$ cat src/rtl/conv_sequencer.sv
// conv_sequencer: two-pass separable blur sequencer around a row-convolution engine.
//
// A start in IDLE with both dimensions >= 6 latches the image size and kernel select,
// then runs the engine twice. Pass 1 reads the image SRAM and writes the buffer SRAM
// transposed. Pass 2 reads the buffer back with swapped dimensions and writes it
// transposed again, so the result lands untransposed in the image SRAM. Each pass holds
// the engine in reset for RST_HOLD cycles, then waits for a busy high-then-low handshake
// under a watchdog.
//
// Ports:
//   clk, rst            clock and synchronous active-high reset
//   start               one-cycle request, honoured only in IDLE
//   nrows, ncols, sigma image dimensions and kernel select for the request
//   busy, done, err     sequence active, one-cycle completion pulse, sticky error
//   eng_rstn            active-low engine hold, high only while a pass runs
//   eng_nrows/ncols     per-pass engine dimensions
//   eng_sigma           engine kernel select
//   eng_transpose       engine transposes on write
//   eng_busy            engine busy input
//   src_sel             0: image SRAM -> buffer SRAM, 1: buffer SRAM -> image SRAM
//   host_req, host_gnt  host SRAM ownership request / grant (grant only in IDLE)
//   state               current FSM state for debug
module conv_sequencer #(
    parameter int unsigned RST_HOLD = 2,
    parameter logic [19:0] WDOG_CYC = 20'hFFFFF
) (
    input  logic       clk,
    input  logic       rst,
    input  logic       start,
    input  logic [7:0] nrows,
    input  logic [7:0] ncols,
    input  logic [2:0] sigma,
    output logic       busy,
    output logic       done,
    output logic       err,
    output logic       eng_rstn,
    output logic [7:0] eng_nrows,
    output logic [7:0] eng_ncols,
    output logic [2:0] eng_sigma,
    output logic       eng_transpose,
    input  logic       eng_busy,
    output logic       src_sel,
    input  logic       host_req,
    output logic       host_gnt,
    output logic [2:0] state
);

    typedef enum logic [2:0] {
        StIdle = 3'd0,
        StArm1 = 3'd1,
        StRun1 = 3'd2,
        StArm2 = 3'd3,
        StRun2 = 3'd4,
        StDone = 3'd5,
        StErr  = 3'd6
    } state_e;

    localparam int unsigned HoldW = (RST_HOLD > 2) ? $clog2(RST_HOLD) : 1;
    localparam int unsigned HoldLastInt = (RST_HOLD > 0) ? RST_HOLD - 1 : 0;
    localparam logic [HoldW-1:0] HoldLast = HoldW'(HoldLastInt);

    state_e             state_q, state_d;
    logic [HoldW-1:0]   hold_q;
    logic [19:0]        wdog_q;
    logic               seen_busy_q;

    logic dims_ok, accept, in_arm, in_run, hold_last, wdog_expire, pass_done;

    assign dims_ok     = (nrows >= 8'd6) && (ncols >= 8'd6);
    assign accept      = (state_q == StIdle) && start && dims_ok;
    assign in_arm      = (state_q == StArm1) || (state_q == StArm2);
    assign in_run      = (state_q == StRun1) || (state_q == StRun2);
    assign hold_last   = (hold_q == HoldLast);
    // Expire on the cycle whose increment would bring the count up to the limit.
    assign wdog_expire = ({1'b0, wdog_q} + 21'd1) >= {1'b0, WDOG_CYC};
    // The engine must be seen busy at least once before a low busy means finished.
    assign pass_done   = seen_busy_q && !eng_busy;

    always_comb begin
        state_d = state_q;
        case (state_q)
            StIdle: begin
                if (start) begin
                    state_d = dims_ok ? StArm1 : StErr;
                end
            end
            StArm1: if (hold_last) state_d = StRun1;
            StRun1: begin
                if (pass_done) begin
                    state_d = StArm2;
                end else if (wdog_expire) begin
                    state_d = StErr;
                end
            end
            StArm2: if (hold_last) state_d = StRun2;
            StRun2: begin
                if (pass_done) begin
                    state_d = StDone;
                end else if (wdog_expire) begin
                    state_d = StErr;
                end
            end
            StDone:  state_d = StIdle;
            StErr:   state_d = StIdle;
            default: state_d = StIdle;
        endcase
    end

    // Outputs are registered from the next state so they switch on the same edge as state.
    always_ff @(posedge clk) begin
        if (rst) begin
            state_q       <= StIdle;
            hold_q        <= '0;
            wdog_q        <= '0;
            seen_busy_q   <= 1'b0;
            busy          <= 1'b0;
            done          <= 1'b0;
            err           <= 1'b0;
            eng_rstn      <= 1'b0;
            eng_nrows     <= '0;
            eng_ncols     <= '0;
            eng_sigma     <= '0;
            eng_transpose <= 1'b0;
            src_sel       <= 1'b0;
            host_gnt      <= 1'b0;
        end else begin
            state_q  <= state_d;
            busy     <= (state_d == StArm1) || (state_d == StRun1) || (state_d == StArm2) ||
                        (state_d == StRun2) || (state_d == StDone);
            done     <= (state_d == StDone);
            eng_rstn <= (state_d == StRun1) || (state_d == StRun2);
            host_gnt <= (state_d == StIdle) && host_req;

            if (state_d == StErr) begin
                err <= 1'b1;
            end else if (accept) begin
                err <= 1'b0;
            end

            if (accept) begin
                eng_nrows     <= nrows;
                eng_ncols     <= ncols;
                eng_sigma     <= sigma;
                eng_transpose <= 1'b1;
                src_sel       <= 1'b0;
            end else if ((state_q == StRun1) && (state_d == StArm2)) begin
                // Second pass walks the transposed buffer, so the dimensions swap.
                eng_nrows <= eng_ncols;
                eng_ncols <= eng_nrows;
                src_sel   <= 1'b1;
            end

            if (state_d != state_q) begin
                hold_q <= '0;
            end else if (in_arm) begin
                hold_q <= hold_q + 1'b1;
            end

            if (state_d != state_q) begin
                wdog_q <= '0;
            end else if (in_run) begin
                wdog_q <= wdog_q + 20'd1;
            end

            if ((state_d == StArm1) || (state_d == StArm2)) begin
                seen_busy_q <= 1'b0;
            end else if (in_run && eng_busy) begin
                seen_busy_q <= 1'b1;
            end
        end
    end

    assign state = state_q;

endmodule
$ cat config.mk
export PLATFORM = ihp-sg13g2
export DESIGN_NAME = conv_sequencer
export DESIGN_NICKNAME = d
export VERILOG_FILES = /design/src/rtl/conv_sequencer.sv
export SDC_FILE = /design/constraint.sdc
export NUM_CORES = 1
export LEC_CHECK = 0
export BUFFER_PORTS_ARGS = -buffer_cell sg13g2_buf_2
export CORE_ASPECT_RATIO = 1.2
export CORE_MARGIN = 25
export CORE_UTILIZATION = 50
export DETAILED_ROUTE_END_ITERATION = 10
export GPL_ROUTABILITY_DRIVEN = 1
export PLACE_DENSITY_LB_ADDON = 0.1
export SETUP_SLACK_MARGIN = 0.1
export SKIP_LAST_GASP = 1
export SLEW_MARGIN = 20
export SYNTH_ARGS = -nofsm -noshare
export SYNTH_HDL_FRONTEND = slang
export SYNTH_SLANG_ARGS = --single-unit
export TNS_END_PERCENT = 50
$ cat constraint.sdc
create_clock -name clk -period 1.4 [get_ports clk]
set_input_delay 0.07 -clock clk [delete_from_list [all_inputs] [get_ports clk]]
set_output_delay 0.07 -clock clk [all_outputs]
set_load 0.03 [all_outputs]
# Word-level counts from Yosys, hierarchy flattened
# Cells that the tools add are included.
dict set report classes {
  add_sub_neg 3
  magnitude_cmp 3
  n_eq_ne 11
  n_mux 14
  reduce_logical 23
}
# cell count
set ops {}
lappend ops {{$mux W8} 4}
lappend ops {{$add A20 B1 Y21 const B} 1}
lappend ops {{$ge A21 B20 Y1 const B} 1}
lappend ops {{$mux W3} 7}
lappend ops {{$add A20 B1 Y20 const B} 1}
lappend ops {{$ge A8 B3 Y1 const B} 2}
lappend ops {{$pmux W3 S5} 1}
lappend ops {{$eq A3 B2 Y1 const B} 4}
lappend ops {{$eq A3 B3 Y1 const B} 4}
lappend ops {{$logic_or A1 B1 Y1} 8}
lappend ops {{$logic_and A1 B1 Y1} 7}
lappend ops {{$eq A3 B1 Y1 const B} 2}
lappend ops {{$logic_not A3 Y1} 2}
lappend ops {{$reduce_or A2 Y1} 3}
lappend ops {{$reduce_bool A2 Y1} 2}
lappend ops {{$ne A3 B3 Y1} 1}
lappend ops {{$mux W1} 2}
lappend ops {{$add A1 B1 Y1 const B} 1}
lappend ops {{$logic_not A1 Y1} 1}
dict set report totals {
  regBits 51
  output_inout_bits 29
  elab_cells 68
}

# Longest topological paths before layout
# Gate-level depths: netlist of the first run.
dict set report depth {
  word_depth 10
  ltp_mapped 8
  ltp_nobuf 6
}

# Worst setup path after synthesis of the first run
# No wires, ideal clock.
dict set report synth_timing {
  path_type {register to register}
  startpoint {register state_q[1], in the netlist state[1]}
  endpoint {register wdog_q[9]}
  setup_ns 0.120
  t_arrival_ns 1.279
  slack_ns 0.001
  stages_incl_launch_ff 8
  path_buffers 1
  cell_sequence {dfrbpq_1 xor2_1 and4_1 buf_1 nor2b_1 nand4_1 xor2_1 nor2_2}
}
dict set report synth_between {
  elab_chain_len 5
  elab_cells_between_ends 15
}
# item line
set synth_rtl {}
lappend synth_rtl {{start, declared} 62} ;# state_e state_q, state_d;
lappend synth_rtl {{start signal, assigned} 112} ;# state_q <= StIdle;
lappend synth_rtl {{start signal, assigned} 127} ;# state_q <= state_d;
lappend synth_rtl {{$mux W3} {91, 99}}
lappend synth_rtl {{$mux W3, on equally long branches} {97, 89}}
lappend synth_rtl {{$pmux W3 S5} 81} ;# case (state_q)
lappend synth_rtl {{$ne A3 B3 Y1} 159} ;# if (state_d != state_q) begin
lappend synth_rtl {{$reduce_or A2 Y1 (no line)} -}
lappend synth_rtl {{end signal, assigned} 162} ;# wdog_q <= wdog_q + 20'd1;
lappend synth_rtl {{end, declared} 64} ;# logic [19:0] wdog_q;
# Several ways; a longest one is shown, not always the timed one.
# A chain may end at the register's enable or synchronous reset.

# Worst setup path in the final report of the first run
dict set report layout_timing {
  startpoint {register wdog_q[15]}
  endpoint {register wdog_q[1]}
}
dict set report layout_between {
  elab_chain_len 7
  elab_cells_between_ends 8
}
# item line
set layout_rtl {}
lappend layout_rtl {{$add A20 B1 Y21 *} 75} ;# assign wdog_expire = ({1'b0, wdog_q} + 21'd1) >= {1'b0, WDOG_CYC};
lappend layout_rtl {{$ge A21 B20 Y1 *} 75}
lappend layout_rtl {{$mux W3 *} {91, 99}}
lappend layout_rtl {{$mux W3, on equally long branches} {97, 89}}
lappend layout_rtl {{$pmux W3 S5 *} 81}
lappend layout_rtl {{$ne A3 B3 Y1 *} 159}
lappend layout_rtl {{$reduce_or A2 Y1 (no line) *} -}
# Every way passes the cells marked *; elsewhere a longest branch is shown, timed or not.

==> results of run 1 <==
==> power by group through the flow <==
| stage | sequential, W | clock, W | combinational [W] |
|---|---|---|---|
| after floorplan | 0.00215 | 0 | 0.000155 |
| after global placement | 0.00210 | 0 | 0.000321 |
| after detailed placement | 0.00210 | 0 | 0.000324 |
| after CTS | 0.00207 | 0.000602 | 0.000348 |
| after global routing | 0.00208 | 0.000658 | 0.000383 |
| final | 0.00207 | 0.000585 | 0.000349 |
==> layer usage <==
metal | vias to the layer above | GRT usage | wire (um)
Metal1 | 1206 | - | -
Metal2 | 967 | 0.1581 | 5210
Metal3 | 36 | 0.08616 | 3779
Metal4 | 0 | 0.001282 | 172
Metal5 | - | 0 | 0
==> cell type report <==
class / count / share of cell area
Multi-Input combinational cell: 200 / 0.3467
Inverter: 3 / 0.002721
Sequential cell: 51 / 0.4187
Clock inverter: 5 / 0.004534
Timing Repair Buffer: 90 / 0.1415
Clock buffer: 11 / 0.02418
Tie cell: 51 / 0.06167
==> through the flow <==
step,setup TNS [ps],power [W]
3_3_place_gp,0,0.002421
5_1_grt,-702.2,0.003116
3_5_place_dp,0,0.002426
6_report,0,0.003007
2_1_floorplan,0,0.002305
4_1_cts,0,0.003023
==> state kept, by name (all words and copies together) (netlist names) <==
name / flops
hold_last: 1
wdog_q: 20
err: 1
eng_ncols: 8
eng_rstn: 1
src_sel: 1
host_gnt: 1
busy: 1
eng_sigma: 3
seen_busy_q: 1
eng_transpose: 1
state: 3
eng_nrows: 8
done: 1
==> repair_timing <==
action / CTS / global route
endpoints found under the hold margin: 2 / 0
endpoints found under the setup margin: 19 / 36
setup buffers: 3 / 2
resized for setup: 8 / 10
pin swaps: 11 / 14
hold buffers: 2 / 0
==> worst reg2reg max path: stages (launching register included) <==
cell and delay [ps]:
dfrbpq_1 210, nand4_1 180, nor4_2 210, and4_1 210
nor3_2 40, o21ai_1 140, buf_4 160, buf_8 90
nor2_2 30
==> layout by cell type, fill, tap and decap left out, types with 9 or more instances in the layout <==
cell type  Yosys  final
buf_2          2     55
tiehi          1     51
dfrbpq_1      51     43
buf_1         10     31
nand2_1       26     26
a21oi_1       21     21
nor2_2        20     21
nor2_1        21     20
xor2_1        16     16
nor2b_1       14     13
nor3_1        12     10
buf_4          0     10
a22oi_1        9      9
a221oi_1       9      9
==> how the worst min path moves through the flow <==
stage                        start      endpoint  slack (ps)
after floorplan           host_req      host_gnt         160
after global placement    host_req      host_gnt         240
after detailed placement  host_req      host_gnt         240
after CTS                 sigma[1]  eng_sigma[1]           3
after global routing      sigma[1]  eng_sigma[1]           4
final                     sigma[1]  eng_sigma[1]          10
==> kinds of logic after synthesis <==
logic type / synth area share
and+or+nand+nor: 0.2625
DFF: 0.5309
AOI/OAI and AO/OA: 0.1013
xor gates and xnor gates: 0.07094
buffers and inverters: 0.03277
other: 0.001542
==> run metrics, run 1 <==
status=finished, final reports clean; GRT Overall Usage=0.05907; Die Area=21650 um2; hpwl dp=7200 um; final worst-path cycle share=0.9730; worst reg2reg startpoint=wdog_q[15]; Logic pwr share=0.116; Slowest-stage cell, CP=dfrbpq_1; share of layout cells above drive strength 1=0.2530; number of synthesized register bits=51; hold slack=10.84 ps; Final Instance Count excl. Fillers=a little over 400; area grow syn2layout=27.53%; main area contributors after synthesis=dfrbpq_1 (53%), xor2_1 (4.9%), nor2_2 (4.6%), a21oi_1 (4.0%), nand2_1 (4.0%); sequential cell fraction of total power=0.690; Clk pwr share=0.194; # setup viols final=0; clock slew seen by the registers of the worst setup and hold paths=50 ps; Pint=0.002447 W; WS Path Type=flop to flop; root buffer cell=buf_4; FP Rows=27; syn avg cell area=17.50 um2; CP endpoint kind=flop; wire length per cell=between 20 and 25 um; iteration-0 DRC count of the detailed router=113; sw frac=0.1861; mapped cell area=between 4000 and 5000 um2; CTS sink count=between 50 and 60; Reg area=2513 um2; # DRC=0; length in cells of the worst reg-to-reg path=8; vias in the first global route=2378; Max-cap violations=0; synth warn=1; Worst Path Required=~1500 ps; pins over their fanout limit=0; Max VDD drop=8.264 mV; die height=between 150 and 200 um; Post-Place Cell Area=5659 um2; RePlAce Congestion=0.5151; minimum clock period=1362 ps; Synth top cells by count=dfrbpq_1 (51), nand2_1 (26), a21oi_1 (21), nor2_1 (21), nor2_2 (20); setup slack after layout=37.86 ps; ant diodes=0; register area share after synthesis=0.5309; GRT overflow=0; PwrDens=roughly 500 nW/um2; CP peak stage delay=210 ps; clk buf depth=2; switching pwr=approximately 0.00056 W; input/output buffers=52; WL final=9162 um; I/O pin total=53; chip width=about 140 um; final hold violations=0; Worst Skew=5.806 ps; Final nets=430; Slew @ Worst Pin=365.3 ps; Via Count=2209; CP Buf/Inv Count=2; Worst Setup Start Kind=flop; largest net degree at the start of global routing=9; reg2reg setup slack=40 ps; drt first pass iters=4; critical-path cell list=nand4_1 > nor4_2 > and4_1 > nor3_2 > o21ai_1 > buf_4 > buf_8 > nor2_2; RSZ-0062 raised after global routing=yes; share of the core filled with cells=0.6695; Stages on worst setup path=8; top cell type's share of synthesized area=0.5309; max_slew headroom=0.8543; gate count of the mapped netlist=269; Max Slew Vio Count=0; core area=8965 um2; post-route ant nets=0; Worst Hold Depth=3; routed vias/inst=5.375; critical-path maximum fanout=4; Starting Density=0.5250; placed cell count=388; FMAX=734.1 MHz; Yosys cell types=29; initial antenna violation count=0; top-count cell post-synth=dfrbpq_1; Min-Delay Path Class=input port to flop; Filler Cells Inserted=458; CP endpoint=wdog_q[1]; Worst Path Arrival=~1500 ps; ys flop type=dfrbpq_1; area of the multi-input gates=2081 um2; Critical Path Source=wdog_q[15]; # H-tree levels=3; dpl ws=19.60 ps; total CTS buffers=9; global-route wire length before repair=14530 um; Well Taps=0; Largest delay share family, worst path=simple AND/OR/NAND/NOR gates; Leak=approximately 210 nW; R2R Path End=wdog_q[1]; Yosys top cell by area=dfrbpq_1; Worst-Skew Late Latency=240 ps; design area=roughly 6000 um2; CTS tree=done
(Power assumes the default switching activity.)
==> inputs of run 2 (changes only) <==
--- a/config.mk
+++ b/config.mk
@@ -11,7 +11,8 @@
 export CORE_UTILIZATION = 50
 export DETAILED_ROUTE_END_ITERATION = 10
 export GPL_ROUTABILITY_DRIVEN = 1
-export PLACE_DENSITY_LB_ADDON = 0.1
+export HOLD_SLACK_MARGIN = 0.15
+export PLACE_DENSITY = 0.74
 export SETUP_SLACK_MARGIN = 0.1
 export SKIP_LAST_GASP = 1
 export SLEW_MARGIN = 20
==> run 2 against run 1 <==
Compared with the run above:
- combinational power up 8.6%
- die area unchanged
- global-route usage up 0.42 points
- hold slack better by 170 ps
- critical path depth unchanged
- sequential power about the same
- clock power down 2%
- register-to-register slack better by 40 ps
- via count up 6.4%
- clock skew about the same
- worst setup slack better by 37 ps
- count of clock-buffer cells in the layout down 2
- critical path type unchanged
- critical endpoint is now wdog_q[14]
- largest power group unchanged
- highest routed layer unchanged
==> run metrics, run 2 (same netlist as run 1, synthesis figures left out) <==
Worst Path Arrival=between 1000 and 1500 ps; RSZ-0062 raised after global routing=yes; Worst Path Required=1520 ps; FMAX=~750 MHz; Well Taps=0; clock slew seen by the registers of the worst setup and hold paths=50 ps; Via Count=between 2000 and 2500; Reg with most FFs=wdog_q; final worst-path cycle share=0.9466; GRT Overall Usage=0.06322; # setup viols final=0; sequential cell fraction of total power=0.686; Worst-Skew Late Latency=230 ps; length in cells of the worst reg-to-reg path=8; ant diodes=0; WL final=9820 um; share of layout cells above drive strength 1=0.2415; RePlAce Congestion=approximately 0.52; total CTS buffers=9; CP endpoint kind=flop; WS Path Type=flop to flop; GRT overflow=0; Pint=0.002455 W; CTS sink count=51; Max-cap violations=0; top flop regs=wdog_q x20, eng_ncols x8, eng_nrows x8; routed vias/inst=5.353; Logic pwr share=0.125; number of flip-flops in the largest register=20; core area=8965 um2; Worst Skew=roughly 5.5 ps; setup TNS=0 ps; area grow syn2layout=34.73%; Worst Hold Depth=4; clk buf depth=2; pins over their fanout limit=0; input/output buffers=52; Final nets=460; root buffer cell=buf_4; status=finished, final reports clean; hpwl dp=7126 um; Hold EP=state[0]; hold slack=177.6 ps; largest net degree at the start of global routing=9; switching pwr=0.0005714 W; final hold violations=0; most common cell after layout, fill and taps aside=buf_2; Max Slew Vio Count=0; FP Rows=27; die height=around 160 um; Leak=201.3 nW; # DRC=0; Slew @ Worst Pin=353.4 ps; critical-path maximum fanout=8; reg2reg setup slack=around 75 ps; initial antenna violation count=0; sw frac=0.1888; I/O pin total=53; Min-Delay Path Class=input port to flop; # H-tree levels=3; most frequent cells in the layout=buf_2 (59), tiehi (51), dfrbpq_1 (40); Max VDD drop=about 6.0 mV; drt first pass iters=4; R2R Path End=wdog_q[14]; Clk pwr share=0.189; worst reg2reg startpoint=wdog_q[6]; max_slew headroom=0.8591; minimum clock period=1325 ps; post-route ant nets=0; PwrDens=477.2 nW/um2; chip width=~140 um; Worst Setup Start Kind=flop; global-route wire length before repair=15360 um; HP Start=eng_busy; CTS tree=done; Starting Density=0.5250; iteration-0 DRC count of the detailed router=256; wire length per cell=22.37 um; Die Area=21650 um2; vias in the first global route=2470
## run 2: cell types whose count changed in the layout (fill, tap and decap cells not counted), moves of 3 or more
cell           delta
dfrbpq_2          +3
dfrbpq_1          -3
buf_1             +5
dlygate4sd3_1    +21
buf_2             +4
## run 2: power groups by stage
stage                     Clock, W  Sequential [W]  Combinational, W
after global routing      0.000645         0.00208          0.000414
after global placement           0         0.00210          0.000328
after CTS                 0.000586         0.00207          0.000374
after floorplan                  0         0.00215          0.000155
after detailed placement         0         0.00210          0.000330
final                     0.000572         0.00207          0.000379
## run 2: layout make-up
type                    count  area, um2
multi-input cells         200       2059
flip-flops and latches     51       2518
fillers                   418       2624
repair buffers            120       1219
clock buffers               9      130.6
tie cells                  51      370.1
clock inverters             5      27.22
inverters                   3      16.33
## run 2: worst max-delay path, stage by stage, from the launching register on
cell and delay [ps]:
dfrbpq_2 220, nand4_1 170, nor4_2 210, and4_1 180, nor3_1 40, o21ai_1 130
buf_2 140, buf_8 100, nor2_1 40
## run 2: metrics by stage
stage	setup slack [ps]	instance area (um2)	instances	util	total power, W
floorplan	112.7	5079	319	-	0.002305
global placement	71.07	5663	386	0.6317	0.002428
detailed placement	48.84	5663	386	0.6317	0.002432
CTS	91.63	6296	434	0.7023	0.003033
global route	-11.89	6341	439	0.7073	0.003136
finish	74.82	6341	439	0.7073	0.003026
## run 2: how the worst max path moves through the flow
| stage | startpoint | end | slack, ps | cells past startpoint |
|---|---|---|---|---|
| after floorplan | wdog_q[2] | wdog_q[6] | 110 | 7 |
| after global placement | nrows[1] | busy | 70 | 8 |
| after detailed placement | wdog_q[6] | wdog_q[14] | 50 | 8 |
| after CTS | wdog_q[3] | wdog_q[14] | 90 | 9 |
| after global routing | wdog_q[6] | wdog_q[15] | -10 | 8 |
| final | wdog_q[6] | wdog_q[14] | 70 | 8 |
## run 2: layer usage
metal / up-vias / wire length (um) / GRT usage
Metal5: - / 0 / 0
Metal4: 0 / 360 / 0.001496
Metal3: 53 / 3907 / 0.08825
Metal2: 1033 / 5552 / 0.1744
Metal1: 1264 / - / -
## run 2: timing repair
action                     4_1_cts  5_1_grt
gates resized for setup          8        5
pin swaps                        7        5
setup endpoints to repair       18       39
hold buffers                    23        0
setup buffers                   11        5
hold endpoints to repair        26        0
cloned                           0        0
==> inputs of run 3 (changes only) <==
--- a/config.mk
+++ b/config.mk
@@ -8,11 +8,11 @@
 export BUFFER_PORTS_ARGS = -buffer_cell sg13g2_buf_2
 export CORE_ASPECT_RATIO = 1.2
 export CORE_MARGIN = 25
-export CORE_UTILIZATION = 50
+export CORE_UTILIZATION = 60
 export DETAILED_ROUTE_END_ITERATION = 10
 export GPL_ROUTABILITY_DRIVEN = 1
 export HOLD_SLACK_MARGIN = 0.15
-export PLACE_DENSITY = 0.74
+export PLACE_DENSITY = 0.84
 export SETUP_SLACK_MARGIN = 0.1
 export SKIP_LAST_GASP = 1
 export SLEW_MARGIN = 20
==> constraint.sdc (replaced) <==
create_clock -name clk -period 1.6 [get_ports clk]
set_input_delay 0.08 -clock clk [delete_from_list [all_inputs] [get_ports clk]]
set_output_delay 0.08 -clock clk [all_outputs]
set_load 0.03 [all_outputs]
==> run 3 against run 2 <==
Compared with the run above:
- clock skew up 1.7 ps
- die area shrank 11%
- combinational power decreased by 11%
- clock power shrank 14%
- critical path type is now input port to flop
==> run metrics, run 3 (same netlist as run 1, synthesis figures left out) <==
core area=7575 um2; die height=147.0 um; root buffer cell=buf_4; Reg with most FFs=wdog_q; vias in the first global route=2381; minimum clock period=approximately 1500 ps; Worst Setup Start Kind=input port; area grow syn2layout=31.38%; Min-Delay Path Class=flop to flop; Filler Cells Inserted=about 280; I/O pin total=53; critical-path maximum fanout=4; # H-tree levels=3; RSZ-0062 raised after global routing=yes; Well Taps=0; routed vias/inst=5.826; share of the core filled with cells=0.8163; clk buf depth=2; CTS sink count=51; design area=6183 um2; Leak=roughly 130 nW; Worst Path Required=1720 ps; ant diodes=0; GRT overflow=0; final hold violations=0; Final nets=440; Max VDD drop=4.492 mV; pins over their fanout limit=0; clock slew seen by the registers of the worst setup and hold paths=50 ps; Slew @ Worst Pin=222.7 ps; hpwl dp=7182 um; Reg area=2498 um2; # DRC=0; dpl ws=80.83 ps; Worst Skew=7.173 ps; wire length per cell=between 20 and 25 um; largest net degree at the start of global routing=9; PwrDens=427.7 nW/um2; Worst-Skew Late Latency=230 ps; drt first pass iters=4; WL final=10460 um; iteration-0 DRC count of the detailed router=301; setup slack after layout=~120 ps; CTS tree=done; WS Path Type=input port to flop; FP Rows=25; global-route wire length before repair=around 16000 um; CP endpoint kind=flop; # setup viols final=0; status=finished, final reports clean; initial antenna violation count=0; chip width=130.9 um; GRT Overall Usage=0.07588; post-route ant nets=0; Max Slew Vio Count=0; Post-Place Cell Area=between 5000 and 6000 um2; setup TNS=0 ps; share of layout cells above drive strength 1=0.2267; FMAX=675.5 MHz; Die Area=just under 20000 um2; Via Count=~2400; Max-cap violations=0; final worst-path cycle share=0.9252; top flop regs=wdog_q x20, eng_ncols x8, eng_nrows x8; Starting Density=0.6213; input/output buffers=52; number of flip-flops in the largest register=20; area of the multi-input gates=2068 um2; max_slew headroom=0.9112; RePlAce Congestion=0.5255; most frequent cells in the layout=buf_2 (56), dfrbpq_1 (51), tiehi (51); most common cell after layout, fill and taps aside=buf_2; total CTS buffers=9; Worst Path Arrival=1600 ps
[run 3: cell count changes in the layout (fill, tap and decap cells not counted), sizes merged]
cell / change
dlygate4sd3: -1
buf: -19
[run 3: repair_timing]
item,in CTS,in global routing
setup buffers,1,6
pin swaps,1,3
hold endpoints to repair,29,0
cloned,0,0
hold buffers,22,0
endpoints found under the setup margin,20,39
gates resized for setup,0,6
[run 3: worst paths after layout]
kind / from / to / slack (ps) / cells past startpoint
max: ncols[4] / eng_rstn / 120 / 10
min: eng_transpose / eng_transpose / 310 / 2
max reg2reg: state[1] / wdog_q[15] / 150 / 6
min reg2reg: eng_transpose / eng_transpose / 310 / 2
[run 3: layout make-up]
class / count / area share
sequential: 51 / 0.4040
multi-input combinational: 200 / 0.3345
timing repair buffer: 100 / 0.1734
tie: 51 / 0.05986
clock buffer: 9 / 0.02113
clock inverter: 5 / 0.004401
inverter: 3 / 0.002641
[run 3: worst max-delay path, cell delays in order]
cell           delay (ps)
dlygate4sd3_1         380
buf_2                 100
nor4_1                160
a22oi_1                90
buf_4                 110
buf_1                 120
nor2_1                180
or4_1                 180
xnor2_1               100
and2_1                100
[run 3: per-layer routing]
layer	track usage	wire length, um
Metal4	0.006426	691
Metal2	0.2178	6004
Metal3	0.09531	3751
Metal5	0	11
[run 3: power by group]
part           total, W  switching (W)  internal [W]
combinational  0.000336       0.000199      0.000138
sequential      0.00182      0.0000288       0.00179
clock          0.000491       0.000275      0.000217
[run 3: per-stage QoR]
stage / hold slack [ps] / cells / total power [W]
after floorplan: 173.8 / 319 / 0.002017
after global placement: 239.7 / 376 / 0.002109
after detailed placement: 243.5 / 376 / 0.002117
after CTS: 304.3 / 413 / 0.002633
after global routing: 328.6 / 419 / 0.002739
final: 310.7 / 419 / 0.002645
